$ cat src/rtl/muldiv_sched_if.sv
// Handshake bundle between the execute stage and the HI/LO mult/div sequencer.
//   master: pipeline side, drives the op request, flush and hold.
//   slave : sequencer side, returns the stall request, HI/LO results and busy.
interface muldiv_sched_if;
  logic        op_valid;
  logic [1:0]  op_sel;
  logic [31:0] src_a;
  logic [31:0] src_b;
  logic        flush;
  logic        pipe_hold;
  logic        stall_req;
  logic        result_valid;
  logic [31:0] hi_out;
  logic [31:0] lo_out;
  logic        busy;

  modport master (
    output op_valid, op_sel, src_a, src_b, flush, pipe_hold,
    input  stall_req, result_valid, hi_out, lo_out, busy
  );

  modport slave (
    input  op_valid, op_sel, src_a, src_b, flush, pipe_hold,
    output stall_req, result_valid, hi_out, lo_out, busy
  );
endinterface

$ cat src/rtl/muldiv_sched.sv
// Multi-cycle sequencer for the HI/LO multiply/divide resource.
// Accepts MULT/MULTU/DIV/DIVU from E, runs a one-cycle multiplier or a
// 32-iteration restoring divider, stalls F/D/E until the result is ready,
// then holds HI/LO valid until the E stage is released.
// Ports:
//   clk  - clock, rising edge
//   rst  - synchronous active-high reset
//   bus  - muldiv_sched_if.slave: op_valid/op_sel/src_a/src_b/flush/pipe_hold
//          in; stall_req (combinational), result_valid/hi_out/lo_out
//          (registered), busy (state != IDLE) out
module muldiv_sched #(
  parameter int unsigned DIV_ITERS = 32
) (
  input logic           clk,
  input logic           rst,
  muldiv_sched_if.slave bus
);

  localparam int unsigned XW = 32;
  localparam int unsigned PW = 2 * XW;
  localparam int unsigned CW = 6;

  typedef enum logic [1:0] {
    S_IDLE = 2'd0,
    S_MUL  = 2'd1,
    S_DIV  = 2'd2,
    S_DONE = 2'd3
  } state_t;

  state_t        state;
  logic [XW-1:0] opa;      // multiplicand, or dividend magnitude shifting into quotient
  logic [XW-1:0] opb;      // multiplier, or divisor magnitude
  logic [XW-1:0] rem;      // partial remainder
  logic [XW-1:0] hi_q;
  logic [XW-1:0] lo_q;
  logic [CW-1:0] cnt;
  logic          sx;       // signed operation (MULT/DIV)
  logic          neg_q;
  logic          neg_r;
  logic          rv_q;

  // Request decode in IDLE
  logic          accept_c;
  logic          sgn_in_c;
  logic [XW-1:0] abs_a_c;
  logic [XW-1:0] abs_b_c;

  assign accept_c = (state == S_IDLE) & bus.op_valid & ~bus.flush;
  assign sgn_in_c = ~bus.op_sel[0];
  assign abs_a_c  = (sgn_in_c & bus.src_a[31]) ? (~bus.src_a + XW'(1)) : bus.src_a;
  assign abs_b_c  = (sgn_in_c & bus.src_b[31]) ? (~bus.src_b + XW'(1)) : bus.src_b;

  // Multiplier: low 64 bits of the product of 64-bit extended operands
  logic [PW-1:0] ext_a_c;
  logic [PW-1:0] ext_b_c;
  logic [PW-1:0] prod_c;

  assign ext_a_c = {{XW{sx & opa[XW-1]}}, opa};
  assign ext_b_c = {{XW{sx & opb[XW-1]}}, opb};
  assign prod_c  = ext_a_c * ext_b_c;

  // One restoring-divide step; the remainder always stays below the divisor
  logic [XW:0]   rem_sh_c;
  logic          ge_c;
  logic [XW-1:0] rem_nx_c;
  logic [XW-1:0] quo_nx_c;
  logic [XW-1:0] quo_fix_c;
  logic [XW-1:0] rem_fix_c;
  logic          last_c;

  assign rem_sh_c  = {rem, opa[XW-1]};
  assign ge_c      = rem_sh_c >= {1'b0, opb};
  assign rem_nx_c  = ge_c ? XW'(rem_sh_c - {1'b0, opb}) : rem_sh_c[XW-1:0];
  assign quo_nx_c  = {opa[XW-2:0], ge_c};
  assign quo_fix_c = neg_q ? (~quo_nx_c + XW'(1)) : quo_nx_c;
  assign rem_fix_c = neg_r ? (~rem_nx_c + XW'(1)) : rem_nx_c;
  assign last_c    = (cnt == CW'(DIV_ITERS - 1));

  // Sequencer state, operand latches and registered results
  always_ff @(posedge clk) begin
    if (rst) begin
      state <= S_IDLE;
      opa   <= '0;
      opb   <= '0;
      rem   <= '0;
      hi_q  <= '0;
      lo_q  <= '0;
      cnt   <= '0;
      sx    <= 1'b0;
      neg_q <= 1'b0;
      neg_r <= 1'b0;
      rv_q  <= 1'b0;
    end else if (bus.flush) begin
      // Abandon the op; HI/LO keep whatever they last held
      state <= S_IDLE;
      cnt   <= '0;
      rv_q  <= 1'b0;
    end else begin
      case (state)
        S_IDLE: begin
          if (accept_c) begin
            sx <= sgn_in_c;
            if (!bus.op_sel[1]) begin
              opa   <= bus.src_a;
              opb   <= bus.src_b;
              state <= S_MUL;
            end else if (bus.src_b == '0) begin
              hi_q  <= bus.src_a;
              lo_q  <= '1;
              rv_q  <= 1'b1;
              state <= S_DONE;
            end else begin
              opa   <= abs_a_c;
              opb   <= abs_b_c;
              rem   <= '0;
              cnt   <= '0;
              neg_q <= sgn_in_c & (bus.src_a[31] ^ bus.src_b[31]);
              neg_r <= sgn_in_c & bus.src_a[31];
              state <= S_DIV;
            end
          end
        end
        S_MUL: begin
          hi_q  <= prod_c[PW-1:XW];
          lo_q  <= prod_c[XW-1:0];
          rv_q  <= 1'b1;
          state <= S_DONE;
        end
        S_DIV: begin
          opa <= quo_nx_c;
          rem <= rem_nx_c;
          if (last_c) begin
            cnt   <= '0;
            lo_q  <= quo_fix_c;
            hi_q  <= rem_fix_c;
            rv_q  <= 1'b1;
            state <= S_DONE;
          end else begin
            cnt <= cnt + CW'(1);
          end
        end
        S_DONE: begin
          // op_valid is ignored here so the held instruction is not re-issued
          if (!bus.pipe_hold) begin
            rv_q  <= 1'b0;
            state <= S_IDLE;
          end
        end
        default: state <= S_IDLE;
      endcase
    end
  end

  assign bus.stall_req    = ~bus.flush & (accept_c | (state == S_MUL) | (state == S_DIV));
  assign bus.result_valid = rv_q;
  assign bus.hi_out       = hi_q;
  assign bus.lo_out       = lo_q;
  assign bus.busy         = (state != S_IDLE);

endmodule

$ cat src/flat_wrapper.sv
// flat-port wrapper written by rule: the top's interface ports become plain ports
module muldiv_sched_flat 
#(
  parameter int unsigned DIV_ITERS = 32
)
  (clk, rst, bus_op_valid, bus_op_sel, bus_src_a, bus_src_b, bus_flush, bus_pipe_hold, bus_stall_req, bus_result_valid, bus_hi_out, bus_lo_out, bus_busy);
  muldiv_sched_if bus_i ();
  input logic clk;
  input logic rst;
  input wire logic [$bits(bus_i.op_valid)-1:0] bus_op_valid;
  input wire logic [$bits(bus_i.op_sel)-1:0] bus_op_sel;
  input wire logic [$bits(bus_i.src_a)-1:0] bus_src_a;
  input wire logic [$bits(bus_i.src_b)-1:0] bus_src_b;
  input wire logic [$bits(bus_i.flush)-1:0] bus_flush;
  input wire logic [$bits(bus_i.pipe_hold)-1:0] bus_pipe_hold;
  output wire logic [$bits(bus_i.stall_req)-1:0] bus_stall_req;
  output wire logic [$bits(bus_i.result_valid)-1:0] bus_result_valid;
  output wire logic [$bits(bus_i.hi_out)-1:0] bus_hi_out;
  output wire logic [$bits(bus_i.lo_out)-1:0] bus_lo_out;
  output wire logic [$bits(bus_i.busy)-1:0] bus_busy;
  assign bus_i.op_valid = bus_op_valid;
  assign bus_i.op_sel = bus_op_sel;
  assign bus_i.src_a = bus_src_a;
  assign bus_i.src_b = bus_src_b;
  assign bus_i.flush = bus_flush;
  assign bus_i.pipe_hold = bus_pipe_hold;
  assign bus_stall_req = bus_i.stall_req;
  assign bus_result_valid = bus_i.result_valid;
  assign bus_hi_out = bus_i.hi_out;
  assign bus_lo_out = bus_i.lo_out;
  assign bus_busy = bus_i.busy;
  muldiv_sched #(.DIV_ITERS(DIV_ITERS)) u_core (.clk(clk), .rst(rst), .bus(bus_i));
endmodule
$ cat config.mk
export PLATFORM = ihp-sg13g2
export DESIGN_NAME = muldiv_sched_flat
export DESIGN_NICKNAME = d
export VERILOG_FILES = /design/src/rtl/muldiv_sched_if.sv /design/src/rtl/muldiv_sched.sv /design/src/flat_wrapper.sv
export SDC_FILE = /design/constraint.sdc
export NUM_CORES = 2
export LEC_CHECK = 0
export BUFFER_PORTS_ARGS = -buffer_cell sg13g2_buf_2
export CORE_MARGIN = 18
export CORE_UTILIZATION = 63
export DETAILED_ROUTE_END_ITERATION = 8
export PLACE_DENSITY_LB_ADDON = 0.2
export SLEW_MARGIN = 25
export SYNTH_ARGS = -nofsm -noshare
export SYNTH_HDL_FRONTEND = slang
export SYNTH_SLANG_ARGS = --single-unit
export TNS_END_PERCENT = 10
$ cat constraint.sdc
create_clock -name clk -period 8.52 [get_ports clk]
set_input_delay 0.852 -clock clk [delete_from_list [all_inputs] [get_ports clk]]
set_output_delay 0.852 -clock clk [all_outputs]
set_load 0.03 [all_outputs]
Word level (Yosys, flattened, before mapping)
Cells that the tools add are included.

Flip-flop bits (word level): 172. Input port bits: 71. Output and inout bits: 67. Latch bits: 0. Memory bits (read-only): 0. Logic and storage cells: 106. Memories kept: 0. RAM bits: 0.

Magnitude comparators: 1. Multiplexer cells: 42. Shifts and indexed selects: 0. Bitwise operators: 18. Multipliers: 1. Eq/ne operators: 12. Add/subtract/negate cells: 6. Divide/modulo/power cells: 0. Reductions and logical operators: 15.

Operator list (count): $mux 32 (21); $pmux 32 s3 (2); $add 32x1->32 const B (4); $not 32->32 (4); $pmux 32 s2 (2); $mul 33x33->64 (1); $ge 33x32->1 (1); $logic_not 32->1 (1); $sub 32x32->32 (1); $mux 6 (4); $reduce_and 5->1 (3); $pmux 6 s2 (1); $reduce_and 4->1 (3); $ne 2x2->1 const B (5); $and 1x1->1 (8); $mux 2 (4); $pmux 2 s4 (1); $add 6x1->6 const B (1); $eq 6x5->1 const B (1); $mux 1 (6); $reduce_and 3->1 (2); $reduce_and 6->1 (1); $eq 2x2->1 const B (2); $ne 2x1->1 const B (2); 10 further kinds (14).

Longest topological paths before layout
Word-level depth: 7. Depth in mapped cells: 52. Depth with buffers taken out: 37.

Worst setup path after synthesis
Ideal clock, no wire load.

Path kind: register -> register. Start: reg u_core.opb[6]. End: reg u_core.hi_q[31], in the netlist u_core.bus.hi_out[31]. Required time: 8382 ps. Library setup time: 138 ps. Data arrival time: 5106 ps. Buffers on the path: 13. Clock period less this slack: 5244 ps. Setup slack: 3276 ps. Cell stages (with the launch flop): 50. Cells stage by stage: dfrbpq_1 -> buf_8 -> buf_4 -> nand4_1 -> o21ai_1 -> buf_2 -> xnor2_1 -> xnor2_1 -> and3_1 -> or3_1 -> buf_2 -> nand4_1 -> a21oi_2 -> xor2_1 -> mux2_1 -> buf_4 -> and3_1 -> a221oi_1 -> [14 not listed] -> o21ai_1 -> buf_4 -> a221oi_1 -> buf_4 -> o21ai_1 -> nand3_1 -> a21oi_2 -> o21ai_1 -> a21o_1 -> buf_4 -> a221oi_1 -> buf_4 -> or2_2 -> a221oi_1 -> a21o_2 -> a21oi_2 -> o21ai_1 -> a221oi_1.

Word-level cells in the longest chain between the ends: 7. Elaborated cells between the ends (all ways): 9. Those cells by class: 2 x add/sub; 1 x mul; 1 x order compare; 4 x mux; 1 x bitwise.

RTL lines: from (decl) (RTL line muldiv_sched.sv:32) `logic [XW-1:0] opb;`; from (signal assigned) (RTL line muldiv_sched.sv:105) `opb <= bus.src_b;`; from (signal assigned) (RTL line muldiv_sched.sv:114) `opb <= abs_b_c;`; $sub 32x32->32 / $ge 33x32->1 (equally long branches) (RTL line muldiv_sched.sv:73, muldiv_sched.sv:72); $mux 32 (RTL line muldiv_sched.sv:73) `assign rem_nx_c = ge_c ? XW'(rem_sh_c - {1'b0, opb}) : rem_sh_c[XW-1:0];`; $not 32->32 (RTL line muldiv_sched.sv:76) `assign rem_fix_c = neg_r ? (~rem_nx_c + XW'(1)) : rem_nx_c;`; $add 32x1->32 (RTL line muldiv_sched.sv:76); $mux 32 (RTL line muldiv_sched.sv:76); $mux 32 (RTL line muldiv_sched.sv:132) `if (last_c) begin`; $pmux 32 s3 (*) (RTL line muldiv_sched.sv:99) `case (state)`; to (signal assigned) (RTL line muldiv_sched.sv:108) `hi_q <= bus.src_a;`; to (signal assigned) (RTL line muldiv_sched.sv:124) `hi_q <= prod_c[PW-1:XW];`; to (signal assigned) (RTL line muldiv_sched.sv:135) `hi_q <= rem_fix_c;`; to (decl) (RTL line muldiv_sched.sv:34) `logic [XW-1:0] hi_q;`.

Every way passes the cells marked *; elsewhere a longest branch is shown, timed or not. The select of a mux whose other input is x is not followed. A chain may end at the register's enable or synchronous reset.

Worst setup path in the final report
Start: reg u_core.opa[9]. End: reg u_core.hi_q[31], in the netlist u_core.bus.hi_out[31].

Word-level cells in the longest chain between the ends: 2.

RTL lines: from (decl) (RTL line muldiv_sched.sv:31) `logic [XW-1:0] opa;`; from (signal assigned) (RTL line muldiv_sched.sv:104) `opa <= bus.src_a;`; from (signal assigned) (RTL line muldiv_sched.sv:113) `opa <= abs_a_c;`; from (signal assigned) (RTL line muldiv_sched.sv:130) `opa <= quo_nx_c;`; $mul 33x33->64 (RTL line muldiv_sched.sv:60) `assign prod_c = ext_a_c * ext_b_c;`; $pmux 32 s3 (RTL line muldiv_sched.sv:99).

Every way passes these cells.

==> results by stage <==
Outcome:
- The run finished, with violations left.
- The checks that failed: fanout limit.

Worst setup path:
- The slowest stage of the critical path belongs to the cell sg13g2_nor4_1.
- The sort of element at the start of the critical path is a register.
- The required arrival time at the worst endpoint is 8.67 ns.
- The largest fanout of any net on the critical path is 8.
- Counting cells, the worst reg-to-reg path comes to 38.
- The worst setup path is captured at a register.
- The worst setup path is of the register to register kind.
- The library cell appearing most often on the critical path is sg13g2_o21ai_1.
- The largest incremental delay on the critical path is 0.46 ns.
- STA puts the critical path data arrival time at 7.81 ns.

Clock tree:
- After clock tree synthesis, the repair step resized 0 gates.
- The count of hold-fix buffers inserted at cts is 0.
- Clock tree synthesis selected as its root buffer the cell sg13g2_buf_16.
- The worst-case clock buffer depth is 3.
- Buffers inserted during clock tree synthesis total 49.
- The clock latency on the worst-skew pair is 0.30 ns.
- Buffers added to address setup during post-CTS repair amount to 0.
- TritonCTS built the clock tree.
- The clock net in this run drives a total of 172 sinks.
- Clock-pin slew was measured on the worst setup and hold paths at 0.02 ns.
- The H-tree level count is 5.

Power:
- The total power consumption of the routed design is 3.97 mW.
- The switching power total is 1.45 mW.
- Combinational logic burns 40.9% of the power.
- Across the VDD grid, the largest voltage drop is 1.86 mV.
- The power density over the cells is 33.4 nW/µm².
- The internal power summed over all cells is 2.52 mW.
- For this design the static power due to leakage is 5100 nW.
- Registers are responsible for 29.3% of the overall power.
- Per report_power, the clock group accounts for 29.8% of the total.
- In this run switching power makes up 36.5% of total power.

Die:
- The top-level I/O count is 138.
- The effective utilization at floorplan is 63.5%.
- The area of the core is 193000 µm².
- For this floorplan the total number of well-tap instances is 0.
- In this run the core area contains 116 standard-cell rows.
- Measured along the y axis, the die boundary spans 478 µm.
- The width of the die is 478 µm.
- The die covers 228000 µm².

Timing:
- The transition time of the tightest slew-check pin is 0.679 ns.
- The worst pin sits at a relative slew slack of 72.9%.
- Setup repair after global routing left no endpoint under its margin.
- The final number of hold-violating endpoints is 0.
- The final sum of negative setup slack is 0 ns.
- The count of final max-slew check failures is 0.
- The max-fanout violation count is 1.
- The count of endpoints failing setup in the final report is 0.
- In the post-route analysis, the smallest setup slack over all paths is 0.861 ns.
- Based on the critical path, the design can be clocked at up to 131 MHz.
- The final critical path takes up 89.9% of the cycle.
- The setup skew after layout is 0.0134 ns.
- The worst path in the final design needs a cycle of 7.66 ns, including I/O delays and setup.
- The tightest hold path in the finished design has a slack of 0.275 ns.

Detailed routing:
- The via count normalized by instance count is 6.62.
- The number of DRC violations after detailed routing is 0.
- The iteration count of the initial detailed-routing pass is 5.
- For this block, the routed nets add up to 298000 µm of wire.
- For this block, the initial DRC count from the detailed router was 6035.
- The Metal3 wirelength from detailed routing is 125000 µm.
- The final routed wire length divided by cell count is 26.8 µm.
- The via total after detailed routing is 73561.
- The Metal4 wirelength from detailed routing is 29900 µm.
- In this run the remaining antenna-violating nets after routing total 0.
- For this block, wires on Metal2 add up to 141000 µm.

Worst hold path:
- The tightest min-delay check is of the register to register type.
- The number of cells on the worst hold path is 2.

Finish:
- The number of fill cells is 11255.
- Compared with the post-synthesis result, the final layout area differs by -3.24%.
- In the final layout, the share of cells above drive strength 1 is 2.21%.
- In the final layout, flip-flops and latches occupy 8430 µm².
- The footprint of the multi-input gates is 98400 µm².
- For this run, the post-layout net count is 11163.

Yosys:
- The count of mapped cells out of synthesis is 11300.
- The number of warnings printed during yosys synthesis is 1.
- Summing every instance area after synthesis gives 123000 µm².
- Synthesis inferred 172 register bits.
- The cell taking the most area after synthesis is sg13g2_xnor2_1.
- In the post-synthesis netlist, the cell with the most instances is sg13g2_nand2_1.
- The prevailing post-synth register cell is sg13g2_dfrbpq_1.
- A synthesized cell averages 10.9 µm².
- The register area share after synthesis is 6.86%.
- The proportion of netlist area held by the largest area contributor is 21.5%.
- Sorting the synthesized cells by area gives the leading types as sg13g2_xnor2_1 (21%), sg13g2_nand2_1 (11%), sg13g2_o21ai_1 (8.0%).
- The number of distinct standard cells referenced by the synthesized netlist is 41.
- In the synthesized netlist, the cells that appear most often are sg13g2_nand2_1 (1862), sg13g2_xnor2_1 (1818), sg13g2_o21ai_1 (1078).

Global route:
- The combined global-route utilization of all metal layers is 16.1%.
- The via count of the first global-routing pass is 65122.
- The number of antenna violations at the first check in global routing is 2.
- The global-route wire length before repair is 444000 µm.
- Entering global routing, the biggest net connects 17 pins.
- The total overflow left after global routing is 0.

Placement:
- At the placement stage, the worst setup path has a slack of 1.06 ns.
- The final weighted congestion in routability-driven placement is 0.557.
- The count of buffers added on input and output ports is 137.
- The HPWL reported at the end of detailed placement is 256000 µm.

Run:
- The tool flagged a number of max-cap violations equal to 0.
power groups by stage:
stage	Clock (mW)	Sequential [mW]	Combinational [mW]
floorplan	0	1.14	1.34
global placement	0	1.17	1.55
detailed placement	0	1.17	1.59
CTS	1.18	1.16	1.60
global route	1.22	1.17	1.76
finish	1.19	1.16	1.62
routing by layer:
metal	share of wire [%]	GRT usage [%]	vias up
Metal5	0.72	0.131	-
Metal4	10	1.63	122
Metal3	42	24.6	3783
Metal2	47	39.6	33446
Metal1	-	-	36210
sequential cells by signal, summed over array words and instances (netlist names), 2 cells and up:
signal	count
u_core.bus.hi_out	32
u_core.bus.lo_out	32
u_core.opa	32
u_core.opb	32
u_core.rem	32
u_core.cnt	6
u_core.state	2
stage by stage:
stage / std cells / area, µm² / utilization (%)
floorplan: 11471 / 124000 / -
global placement: 11041 / 117000 / 60.3
detailed placement: 11041 / 117000 / 60.3
CTS: 11102 / 119000 / 61.5
global route: 11102 / 119000 / 61.5
finish: 11104 / 119000 / 61.5
layout make-up:
cell class	instances	share of cell area, %
multi-input combinational	9490	82.7
sequential	172	7.09
clock inverter	12	0.0549
timing repair buffer	931	5.94
inverter	276	1.26
antenna	2	0.00916
tie	172	1.05
clock buffer	49	1.87
worst max-delay path, delay by kind of cell (launching register included):
kind	cells	cell delay, ns
DFF	1	0.28
and+or+nand+nor	9	1.83
AOI/OAI and AO/OA	16	2.74
buffers and inverters	6	1.26
xor gates and xnor gates	7	1.39
cell families after synthesis:
family,after synthesis,synth area share (%)
AOI/OAI and AO/OA,2515,20.4
DFF,172,6.86
other,1,0.00591
muxes,51,0.753
xor gates and xnor gates,2407,28.4
and+or+nand+nor,4517,30.4
buffers and inverters,1637,13.1
cells in the final DEF, fill, tap and decap left out, types with 4 or more instances in the layout:
cell and n:
sg13g2_buf_1 780, sg13g2_or4_1 11, sg13g2_xor2_1 589, sg13g2_nand4_1 210, sg13g2_inv_1 288, sg13g2_o21ai_1 1078
sg13g2_nor2_1 889, sg13g2_nand2_2 9, sg13g2_a221oi_1 137, sg13g2_a21oi_2 16, sg13g2_nand3_1 195, sg13g2_and2_1 296
sg13g2_nor4_1 24, sg13g2_buf_2 148, sg13g2_tiehi 172, sg13g2_or3_1 77, sg13g2_mux2_1 51, sg13g2_and4_1 24
sg13g2_nand3b_1 28, sg13g2_nor2b_1 177, sg13g2_a22oi_1 250, sg13g2_nor3_2 6, sg13g2_nand2b_1 233, sg13g2_xnor2_1 1818
sg13g2_dfrbpq_1 172, sg13g2_nor3_1 139, sg13g2_nand2_1 1862, sg13g2_and3_1 78, sg13g2_or2_1 246, sg13g2_a21o_1 277
sg13g2_nor2_2 4, sg13g2_nor2b_2 4, sg13g2_a21oi_1 756, sg13g2_buf_16 49
worst paths after layout:
kind,to,slack [ns],startpoint
hold reg to reg,u_core.cnt[5],0.27,u_core.cnt[5]
hold / removal,u_core.cnt[5],0.27,u_core.cnt[5]
setup reg to reg,u_core.bus.hi_out[31],0.86,u_core.opa[9]
setup / recovery,u_core.bus.hi_out[31],0.86,u_core.opa[9]
Power figures use the tool's default switching activity.
